## src/rtl/arith_mult_cst_goldilocks_inv_pkg.sv

```systemverilog
// rtl/arith_mult_cst_goldilocks_inv_pkg.sv - shared latency and CSD recoding helpers for constant multipliers
package arith_mult_cst_goldilocks_inv_pkg;

    localparam int MAX_CSD_TERMS = 4;
    localparam int CSD_MAX_W     = 256;

    // count holds the full digit count so callers can reject constants with too many digits.
    typedef struct packed {
        logic [15:0]                          count;
        logic [MAX_CSD_TERMS-1:0][15:0]       exp;
        logic [MAX_CSD_TERMS-1:0]             neg;
    } csd_t;

    function automatic int get_latency();
        return 2;
    endfunction

    function automatic csd_t csd_recode(input logic [CSD_MAX_W-1:0] cst);
        csd_t                 r;
        logic [CSD_MAX_W:0]   c;
        r = '0;
        c = {1'b0, cst};
        for (int k = 0; k <= CSD_MAX_W; k++) begin
            if (c[0]) begin
                if (int'(r.count) < MAX_CSD_TERMS) begin
                    r.exp[r.count[1:0]] = 16'(k);
                    r.neg[r.count[1:0]] = c[1];
                end
                r.count = r.count + 16'd1;
                // A run of ones ending here becomes a -1 digit with a carry into the run.
                if (c[1]) c = c + 1'b1;
                else      c = c - 1'b1;
            end
            c = c >> 1;
        end
        return r;
    endfunction

endpackage

```

## src/rtl/mult_cst_avail_side_pipe.sv

```systemverilog
// rtl/mult_cst_avail_side_pipe.sv - avail/side-band delay line matching a constant multiplier's latency
module mult_cst_avail_side_pipe #(
    parameter int         DEPTH    = 3,
    parameter int         SIDE_W   = 8,
    parameter logic [1:0] RST_SIDE = 2'b00
) (
    input  logic              clk,
    input  logic              a_rst,
    input  logic              in_avail,
    input  logic [SIDE_W-1:0] in_side,
    output logic              out_avail,
    output logic [SIDE_W-1:0] out_side
);

    logic [DEPTH-1:0]  avail_q;
    logic [DEPTH-1:0]  avail_d;
    logic [SIDE_W-1:0] side_q [DEPTH];

    assign avail_d = DEPTH'({avail_q, in_avail});

    always_ff @(posedge clk or posedge a_rst) begin
        if (a_rst) avail_q <= '0;
        else       avail_q <= avail_d;
    end

    if (RST_SIDE == 2'b00) begin : g_side_noreset
        always_ff @(posedge clk) begin
            side_q[0] <= in_side;
            for (int i = 1; i < DEPTH; i++) side_q[i] <= side_q[i-1];
        end
    end else begin : g_side_reset
        localparam logic [SIDE_W-1:0] SIDE_RST = (RST_SIDE == 2'b10) ? '1 : '0;
        always_ff @(posedge clk or posedge a_rst) begin
            if (a_rst) begin
                for (int i = 0; i < DEPTH; i++) side_q[i] <= SIDE_RST;
            end else begin
                side_q[0] <= in_side;
                for (int i = 1; i < DEPTH; i++) side_q[i] <= side_q[i-1];
            end
        end
    end

    assign out_avail = avail_q[DEPTH-1];
    assign out_side  = side_q[DEPTH-1];

endmodule

```

## src/rtl/mult_cst_goldilocks_inv.sv

```systemverilog
// rtl/mult_cst_goldilocks_inv.sv - pipelined multiply by an elaboration-time constant via CSD shift-add
module mult_cst_goldilocks_inv
    import arith_mult_cst_goldilocks_inv_pkg::*;
#(
    parameter int                IN_PIPE  = 1,
    parameter int                IN_W     = 8,
    parameter int                CST_W    = 97,
    parameter logic [CST_W-1:0]  CST      = CST_W'((97'd1 << 96) + (97'd1 << 64) - 97'd2),
    parameter int                SIDE_W   = 8,
    parameter logic [1:0]        RST_SIDE = 2'b00
) (
    input  logic                    clk,
    input  logic                    a_rst,
    input  logic [IN_W-1:0]         a,
    input  logic                    in_avail,
    input  logic [SIDE_W-1:0]       in_side,
    output logic [IN_W+CST_W-1:0]   z,
    output logic                    out_avail,
    output logic [SIDE_W-1:0]       out_side
);

    localparam int   LAT = get_latency() + IN_PIPE;
    localparam int   W   = IN_W + CST_W + 2;
    localparam int   ZW  = IN_W + CST_W;
    localparam csd_t CSD = csd_recode(CSD_MAX_W'(CST));

    if (CST_W > CSD_MAX_W) begin : g_width_check
        $fatal(1, "CST_W %0d exceeds recoder width %0d", CST_W, CSD_MAX_W);
    end
    if (int'(CSD.count) > MAX_CSD_TERMS) begin : g_csd_check
        $fatal(1, "CST has %0d CSD digits, at most %0d supported", CSD.count, MAX_CSD_TERMS);
    end

    logic [IN_W-1:0] a_s;

    if (IN_PIPE != 0) begin : g_in_pipe
        logic [IN_W-1:0] a_q;
        always_ff @(posedge clk) a_q <= a;
        assign a_s = a_q;
    end else begin : g_in_direct
        assign a_s = a;
    end

    logic signed [W-1:0] a_ext;
    logic signed [W-1:0] term [MAX_CSD_TERMS];

    assign a_ext = $signed({{(W-IN_W){1'b0}}, a_s});

    for (genvar i = 0; i < MAX_CSD_TERMS; i++) begin : g_term
        localparam int K = int'(CSD.exp[i]);
        if (i < int'(CSD.count)) begin : g_used
            if (CSD.neg[i]) begin : g_neg
                assign term[i] = -(a_ext <<< K);
            end else begin : g_pos
                assign term[i] = a_ext <<< K;
            end
        end else begin : g_absent
            assign term[i] = '0;
        end
    end

    logic signed [W-1:0] p0_d, p1_d, p0_q, p1_q;
    logic [ZW-1:0]       z_d, z_q;

    assign p0_d = term[0] + term[1];
    assign p1_d = term[2] + term[3];
    // The sum is non-negative by construction, so the low bits are the exact product.
    assign z_d  = ZW'(p0_q + p1_q);

    always_ff @(posedge clk) begin
        p0_q <= p0_d;
        p1_q <= p1_d;
        z_q  <= z_d;
    end

    assign z = z_q;

    mult_cst_avail_side_pipe #(
        .DEPTH    (LAT),
        .SIDE_W   (SIDE_W),
        .RST_SIDE (RST_SIDE)
    ) u_avail_side_pipe (
        .clk       (clk),
        .a_rst     (a_rst),
        .in_avail  (in_avail),
        .in_side   (in_side),
        .out_avail (out_avail),
        .out_side  (out_side)
    );

endmodule

```

## config.mk

```make
export PLATFORM = ihp-sg13g2
export DESIGN_NAME = mult_cst_goldilocks_inv
export DESIGN_NICKNAME = d
export VERILOG_FILES = /design/src/rtl/arith_mult_cst_goldilocks_inv_pkg.sv /design/src/rtl/mult_cst_avail_side_pipe.sv /design/src/rtl/mult_cst_goldilocks_inv.sv
export SDC_FILE = /design/constraint.sdc
export NUM_CORES = 1
export LEC_CHECK = 0
export ABC_AREA = 1
export BUFFER_PORTS_ARGS = -buffer_cell sg13g2_buf_2
export CAP_MARGIN = 0
export CORE_ASPECT_RATIO = 1.2
export CORE_MARGIN = 22
export CORE_UTILIZATION = 25
export CTS_CLUSTER_DIAMETER = 30
export DETAILED_ROUTE_END_ITERATION = 12
export GPL_TIMING_DRIVEN = 1
export SKIP_LAST_GASP = 1
export SYNTH_ARGS = -nofsm -noshare
export SYNTH_HDL_FRONTEND = slang
export SYNTH_SLANG_ARGS = --single-unit
```

## constraint.sdc

```tcl
create_clock -name clk -period 2.1 [get_ports clk]
set_input_delay 0.105 -clock clk [delete_from_list [all_inputs] [get_ports clk]]
set_output_delay 0.105 -clock clk [all_outputs]
set_load 0.005 [all_outputs]
```

==> flow_summary.ini, run 1 <==
[run_status]
outcome = finished with violations
violations = max-fanout violations

[cells_and_area]
regArea_sq_um = 4115
finalNetCount = 400
drive_gt1_share_pct = 32.48
multiInputGateArea_sq_um = 259.5
fillCellCount = 1243
layout_commonest_cell = buf_2
syn_to_final_growth_pct = 42.74
n_antenna_cell = 0
final_cell_mix = buf_2 (107), dfrbpq_1 (84), tiehi (81)
fin_util_pct = 36.21

[clocking]
numCtsBuffers = 17
cts_buffer_depth = 2
cts_tree = done
insertion_delay_ns = 0.29
cts.sinks = 84
cts.root.buffer_cell = buf_8
cts_resized = 0
h-tree-depth = 4
path_clk_slew_ns = 0.03

[drt]
wire_per_inst_um = 22.88
drt_iter0_markers = 43
route.metal3.wl_um = 4174
drtPass1Iterations = 4
avgViaCountPerCell = 3.790
ant_nets = 0
vias = 1482
route.metal4.wl_um = 0
drc = 0
routed_wl_um = 8948
route.layer.metal2.wl_um = 4774

[timing]
hold_violations = 0
finalClockSkew_ns = 0.004113
fmax_mhz = 715.8
tns_ns = 0
grt_setup_unrepaired = no
tightestPinTransition_ns = 0.2258
post-route-min-period_ns = 1.397
slew_headroom_pct = 90.99
fanout_violations = 1
finalMaxSlewViolations = 0
timing.final.crit_share_pct = 66.53
setup_viol = 0

[setup_path]
r2r-start = a_s[1]
worstReg2RegEnd = p0_q[67]
critical_path_arrival_ns = 1.29
end_kind = primary output
reg2reg_depth = 6
critPathLaunch = z[63]
cp.required_ns = 2.00
endpoint = z[45]
cp_max_fo = 8
reg2reg_slack_ns = 0.89
startpoint_type = flip-flop
path_class = flip-flop to primary output

[logic_synthesis]
synth_ff_type = dfrbpq_1
synth.cell_area_sq_um = 5133
syn_inst = 220
synth_top_cells_by_area = dfrbpq_1 (80%), buf_1 (13%), nand2_1 (1.1%)
synth_top_area_share_pct = 80.17
ys_ff_latch = 84
syn_avg_cell_area_sq_um = 23.33
yosysTopAreaCell = dfrbpq_1
ys_seq_area_share_pct = 80.17
yosysUniqueCellTypes = 16
synth-warning-count = 2

[global_route]
grt_overflow = 0
grt_pass1_wl_um = 12790
grt_max_degree = 17
antenna_found_initial = 0
grt_pass1_vias = 1579
grtUsageTotal_pct = 3.588

[die]
core_area_sq_um = 20230
start_util_pct = 25.37
die_w_um = 174.8
top_level_ports = 133
die_area_sq_um = 35130
die_h_um = 201.0
num_rows = 41
n_tap_cell = 0

[power]
leakagePower_uw = 0.8613
p_per_area_nw_per_um2 = 542.1
irDropWorstVdd_uv = 4507

[place]
hpwl_um = 7329
gp_congestion = 0.6391
port_buffers = 107

[min_path]
worstHoldPathType = input port to asynchronous set/reset pin

[job]
maxCapViolations = 0
==> power by group <==
part / internal, uW / switching [uW]
Clock: 1160 / 497
Combinational: 51.3 / 54.7
Sequential: 2200 / 14.5
==> worst min-delay path by stage <==
stage | start | endpoint | cells after the start
after detailed placement | p1_q[97] | z[97] | 0
after CTS | a_rst | u_avail_side_pipe.avail_q[2] | 2
after global routing | a_rst | u_avail_side_pipe.avail_q[0] | 2
after floorplan | a[0] | a_s[0] | 0
final | a_rst | u_avail_side_pipe.avail_q[1] | 2
after global placement | u_avail_side_pipe.side_q[0][1] | u_avail_side_pipe.side_q[0][9] | 0
==> area by class of cell <==
cell class,count,share of cell area [%]
inverters,11,0.8420
clock buffers,17,10.23
multi-input cells,29,3.541
repair buffers,131,17.73
tie cells,107,10.60
clock inverters,12,0.8915
flip-flops and latches,84,56.17
==> logic make-up after synthesis <==
group	synth area share [%]
buffers and inverters	14.49
flip-flops	80.17
AND/OR/NAND/NOR	3.888
AO/OA/AOI/OAI	0.6009
XOR/XNOR	0.5656
other	0.2828
==> through the flow <==
| step | total power [uW] | worst slack, ns | instance area [sq um] | cells | hold slack (ns) |
|---|---|---|---|---|---|
| after floorplan | 2273 | 1.137 | 5895 | 325 | 0.1372 |
| after global routing | 4093 | 0.5684 | 7327 | 391 | 0.04487 |
| after CTS | 4013 | 0.6813 | 7327 | 391 | 0.04777 |
| final | 3972 | 0.7030 | 7327 | 391 | 0.06609 |
| after global placement | 2311 | 1.067 | 6234 | 345 | 0.1838 |
| after detailed placement | 2313 | 0.9208 | 6234 | 345 | 0.1842 |
==> state kept, by name (all words and copies together), names as in the netlist <==
name and cells:
a_s 8, p1_q 7, u_avail_side_pipe.side_q 24, z 25, p0_q 17, u_avail_side_pipe.avail_q 3
==> repair_timing <==
action,CTS,global route
endpoints found under the hold margin,17,0
hold buffers,17,0
setup buffers,0,0
==> worst max-delay path, cell delays in order (launching register included) <==
cell and delay (ns):
dfrbpq_1 0.23, buf_1 0.16, buf_1 0.16, buf_1 0.16, buf_1 0.16, buf_2 0.12
==> synthesized netlist by cell type (2+ instances only) <==
master,number
buf_1,94
dfrbpq_1,84
inv_1,10
nand2_1,8
nand3_1,4
nor2_1,7
nor2b_1,2
o21ai_1,2
xnor2_1,2
==> metal layers <==
metal	GRT usage [%]	vias to the layer above	part of all wire (%)
Metal3	5.620	0	47
Metal1	-	878	-
Metal2	9.200	604	53
Metal5	0	-	0
Metal4	0	0	0
(Power assumes the default switching activity.)
==> run 2, diff against run 1 <==
- clock period: 2.1 -> 1.15 ns (I/O delays scaled with it)
==> flow_summary.ini, run 2 (synthesized netlist as in run 1, its figures left out) <==
[run_status]
outcome = finished with violations
violations = max-fanout violations

[cells_and_area]
syn_to_final_growth_pct = 44.26
drive_gt1_share_pct = 34.35
layout_commonest_cell = buf_2
fillCellCount = 1249
stdcell_count = 393
final_cell_mix = buf_2 (111), dfrbpq_1 (84), tiehi (81)
largest_reg_flops = 25
fin_util_pct = 36.59
n_antenna_cell = 0
finalNetCount = 402

[global_route]
grt_overflow = 0
antenna_found_initial = 0
grt_pass1_wl_um = 12630
grt_max_degree = 17
grtUsageTotal_pct = 3.566
grt_pass1_vias = 1530

[drt]
top_layer = Metal4
route.metal3.wl_um = 4268
route.metal4.wl_um = 1
vias = 1444
routed_wl_um = 8926
drtPass1Iterations = 4
drc = 0
drt_iter0_markers = 46
wire_per_inst_um = 22.71
avgViaCountPerCell = 3.674
route.layer.metal2.wl_um = 4656
ant_nets = 0

[clocking]
cts_buffer_depth = 2
numCtsBuffers = 17
h-tree-depth = 4
path_clk_slew_ns = 0.03
insertion_delay_ns = 0.29
cts_tree = done
cts.sinks = 84
cts.root.buffer_cell = buf_8

[setup_path]
cp_max_fo = 8
reg2reg_slack_ns = 0.16
critical_path_arrival_ns = 1.00
reg2reg_depth = 7
end_kind = primary output
startpoint_type = flip-flop
r2r-start = a_s[0]
cp.required_ns = 1.09
worstReg2RegEnd = p0_q[68]
path_class = flip-flop to primary output

[timing]
tightestPinTransition_ns = 0.1692
hold_violations = 0
slew_headroom_pct = 93.25
finalMaxSlewViolations = 0
holdWs_ns = 0.01602
fanout_violations = 1
setup_viol = 0
grt_setup_unrepaired = yes
post-route-min-period_ns = 1.058
tns_ns = 0
timing.final.crit_share_pct = 91.99
fmax_mhz = 945.2
finalClockSkew_ns = 0.004046

[die]
top_level_ports = 133
n_tap_cell = 0
die_h_um = 201.0
num_rows = 41
core_area_sq_um = 20230
start_util_pct = 25.37
die_w_um = 174.8
die_area_sq_um = 35130

[place]
hpwl_um = 7273
gp_congestion = 0.6411
port_buffers = 107
dp_cells = 346

[power]
power.total_uw = 7249
leakagePower_uw = 0.8567
p_per_area_nw_per_um2 = 979.0
irDropWorstVdd_uv = 5743

[job]
maxCapViolations = 0

[min_path]
worstHoldPathType = input port to asynchronous set/reset pin
run 2: what timing repair did:
action / 4_1_cts / 5_1_grt
setup buffers: 0 / 1
setup endpoints to repair: 16 / 23
pin swaps: 0 / 1
endpoints found under the hold margin: 17 / 0
gates cloned: 0 / 0
resized for setup: 4 / 2
hold buffers: 17 / 0
run 2: layout make-up:
cell class,instances,area [sq um],area share [%]
sequential,84,4115,55.57
timing repair buffer,133,1377,18.60
tie,107,776.6,10.49
clock buffer,17,749.3,10.12
multi-input combinational,29,259.5,3.504
clock inverter,12,65.32,0.8821
inverter,11,61.69,0.8331
run 2: worst max path at each step:
stage / startpoint / endpoint / slack [ns] / depth (start not counted)
finish: z[63] / z[62] / 0.09 / 4
global placement: a_s[0] / p0_q[68] / 0.13 / 6
floorplan: a_s[0] / p0_q[68] / 0.19 / 6
detailed placement: a_s[0] / p0_q[67] / 0.11 / 6
global route: z[63] / z[36] / -0.007 / 4
CTS: z[63] / z[16] / 0.02 / 5
run 2: worst max-delay path, cell delays in order (launching register included):
cell,delay (ns)
dfrbpq_1,0.24
buf_2,0.14
buf_2,0.12
buf_2,0.12
buf_2,0.09
run 2: report_power, final:
group	switching, uW	internal, uW
Sequential	24.8	4020
Clock	904	2110
Combinational	99.7	94.9
Total	1030	6220
run 2: metal layers:
metal	global-route usage, %	vias to the layer above
Metal1	-	882
Metal2	8.934	560
Metal3	5.738	2
Metal4	0	0
Metal5	0	-
run 2: through the flow:
stage	cell area, sq um	worst slack (ns)
final	7405	0.09207
after global routing	7405	-0.007278
after CTS	7386	0.02126
after detailed placement	6274	0.1075
after global placement	6274	0.1341
after floorplan	5895	0.1871
==> run 3, diff against run 2 <==
- clock period: 1.15 -> 1.3 ns (I/O delays scaled with it)
==> flow_summary.ini, run 3 (synthesized netlist as in run 1, its figures left out) <==
[drt]
drc = 0
vias = 1493
drt_iter0_markers = 58
routed_wl_um = 8894
drtPass1Iterations = 4
avgViaCountPerCell = 3.799
ant_nets = 0
wire_per_inst_um = 22.63

[power]
irDropWorstVdd_uv = 10370
p_per_area_nw_per_um2 = 867.5
leakagePower_uw = 0.8639

[global_route]
grt_pass1_vias = 1524
grt_max_degree = 17
antenna_found_initial = 0
grt_overflow = 0
grt_pass1_wl_um = 12460
grtUsageTotal_pct = 3.546

[clocking]
path_clk_slew_ns = 0.03
cts_tree = done
insertion_delay_ns = 0.29
h-tree-depth = 4
cts_buffer_depth = 2
numCtsBuffers = 17
cts.sinks = 84
cts.root.buffer_cell = buf_8

[timing]
finalMaxSlewViolations = 0
fin_ws_ns = 0.1365
tightestPinTransition_ns = 0.2085
finalClockSkew_ns = 0.006284
slew_headroom_pct = 91.68
setup_viol = 0
fmax_mhz = 859.5
post-route-min-period_ns = 1.163
fanout_violations = 1
hold_violations = 0
holdWs_ns = 0.1898
timing.final.crit_share_pct = 89.50
tns_ns = 0
grt_setup_unrepaired = no

[cells_and_area]
n_antenna_cell = 0
syn_to_final_growth_pct = 44.04
largest_reg_flops = 25
drive_gt1_share_pct = 33.59
finalNetCount = 402
final_cell_mix = buf_2 (109), dfrbpq_1 (84), tiehi (81)
layout_commonest_cell = buf_2

[job]
maxCapViolations = 0

[setup_path]
cp.required_ns = 1.24
end_kind = primary output
path_class = flip-flop to primary output
cp_max_fo = 8
critical_path_arrival_ns = 1.10
startpoint_type = flip-flop

[place]
hpwl_um = 7162
post-place-ws_ns = 0.1580
gp_congestion = 0.6411
port_buffers = 107

[die]
die_w_um = 174.8
num_rows = 41
die_h_um = 201.0
die_area_sq_um = 35130
start_util_pct = 25.37
core_area_sq_um = 20230
n_tap_cell = 0
top_level_ports = 133

[run_status]
outcome = finished with violations
violations = max-fanout violations

[min_path]
worstHoldPathType = flip-flop to flip-flop
[run 3: area by class of cell]
cell class | count | area, sq um
clock inverters | 12 | 65.32
repair buffers | 133 | 1366
fillers | 1207 | 12840
tie cells | 107 | 776.6
flip-flops and latches | 84 | 4115
inverters | 11 | 61.69
multi-input cells | 29 | 259.5
clock buffers | 17 | 749.3
[run 3: per-layer routing]
layer | global-route usage, % | routed length [um] | vias up
Metal5 | 0 | 0 | -
Metal4 | 0 | 55 | 0
Metal2 | 8.868 | 4648 | 595
Metal3 | 5.718 | 4190 | 11
Metal1 | - | - | 887
[run 3: worst max-delay path, cell delays in order (launching register included)]
cell	delay [ns]
dfrbpq_1	0.23
buf_8	0.11
buf_1	0.15
buf_8	0.12
buf_2	0.10
buf_2	0.10
[run 3: final timing paths]
| path | from | to | slack (ns) | cells after the start |
|---|---|---|---|---|
| worst max-delay path | z[63] | z[43] | 0.14 | 5 |
| worst min-delay path | p0_q[64] | z[64] | 0.19 | 0 |
| worst max register to register | a_s[0] | p0_q[68] | 0.18 | 7 |
| worst min register to register | p0_q[64] | z[64] | 0.19 | 0 |
| max in group asynchronous | a_rst | u_avail_side_pipe.avail_q[0] | 0.88 | 3 |
| min in group asynchronous | a_rst | u_avail_side_pipe.avail_q[2] | 0.40 | 3 |
[run 3: per-stage QoR]
stage | cell area [sq um] | utilization (%) | total power (uW) | cells
after floorplan | 5895 | - | 3671 | 325
after global placement | 6251 | 30.89 | 3733 | 345
after detailed placement | 6251 | 30.89 | 3736 | 345
after CTS | 7361 | 36.38 | 6489 | 392
after global routing | 7394 | 36.54 | 6615 | 393
final | 7394 | 36.54 | 6414 | 393
[run 3: report_power, final]
part           internal (uW)  total, uW  switching, uW
clock                   1870       2670            799
sequential              3550       3570           22.7
combinational           84.9        172           87.5
total                   5500       6410            910
[run 3: timing repair]
action	in CTS	in global routing
gates resized for setup	1	3
gates cloned	0	0
hold buffers	18	0
pin swaps	0	1
endpoints found under the setup margin	4	21
endpoints found under the hold margin	20	0
setup buffers	0	1
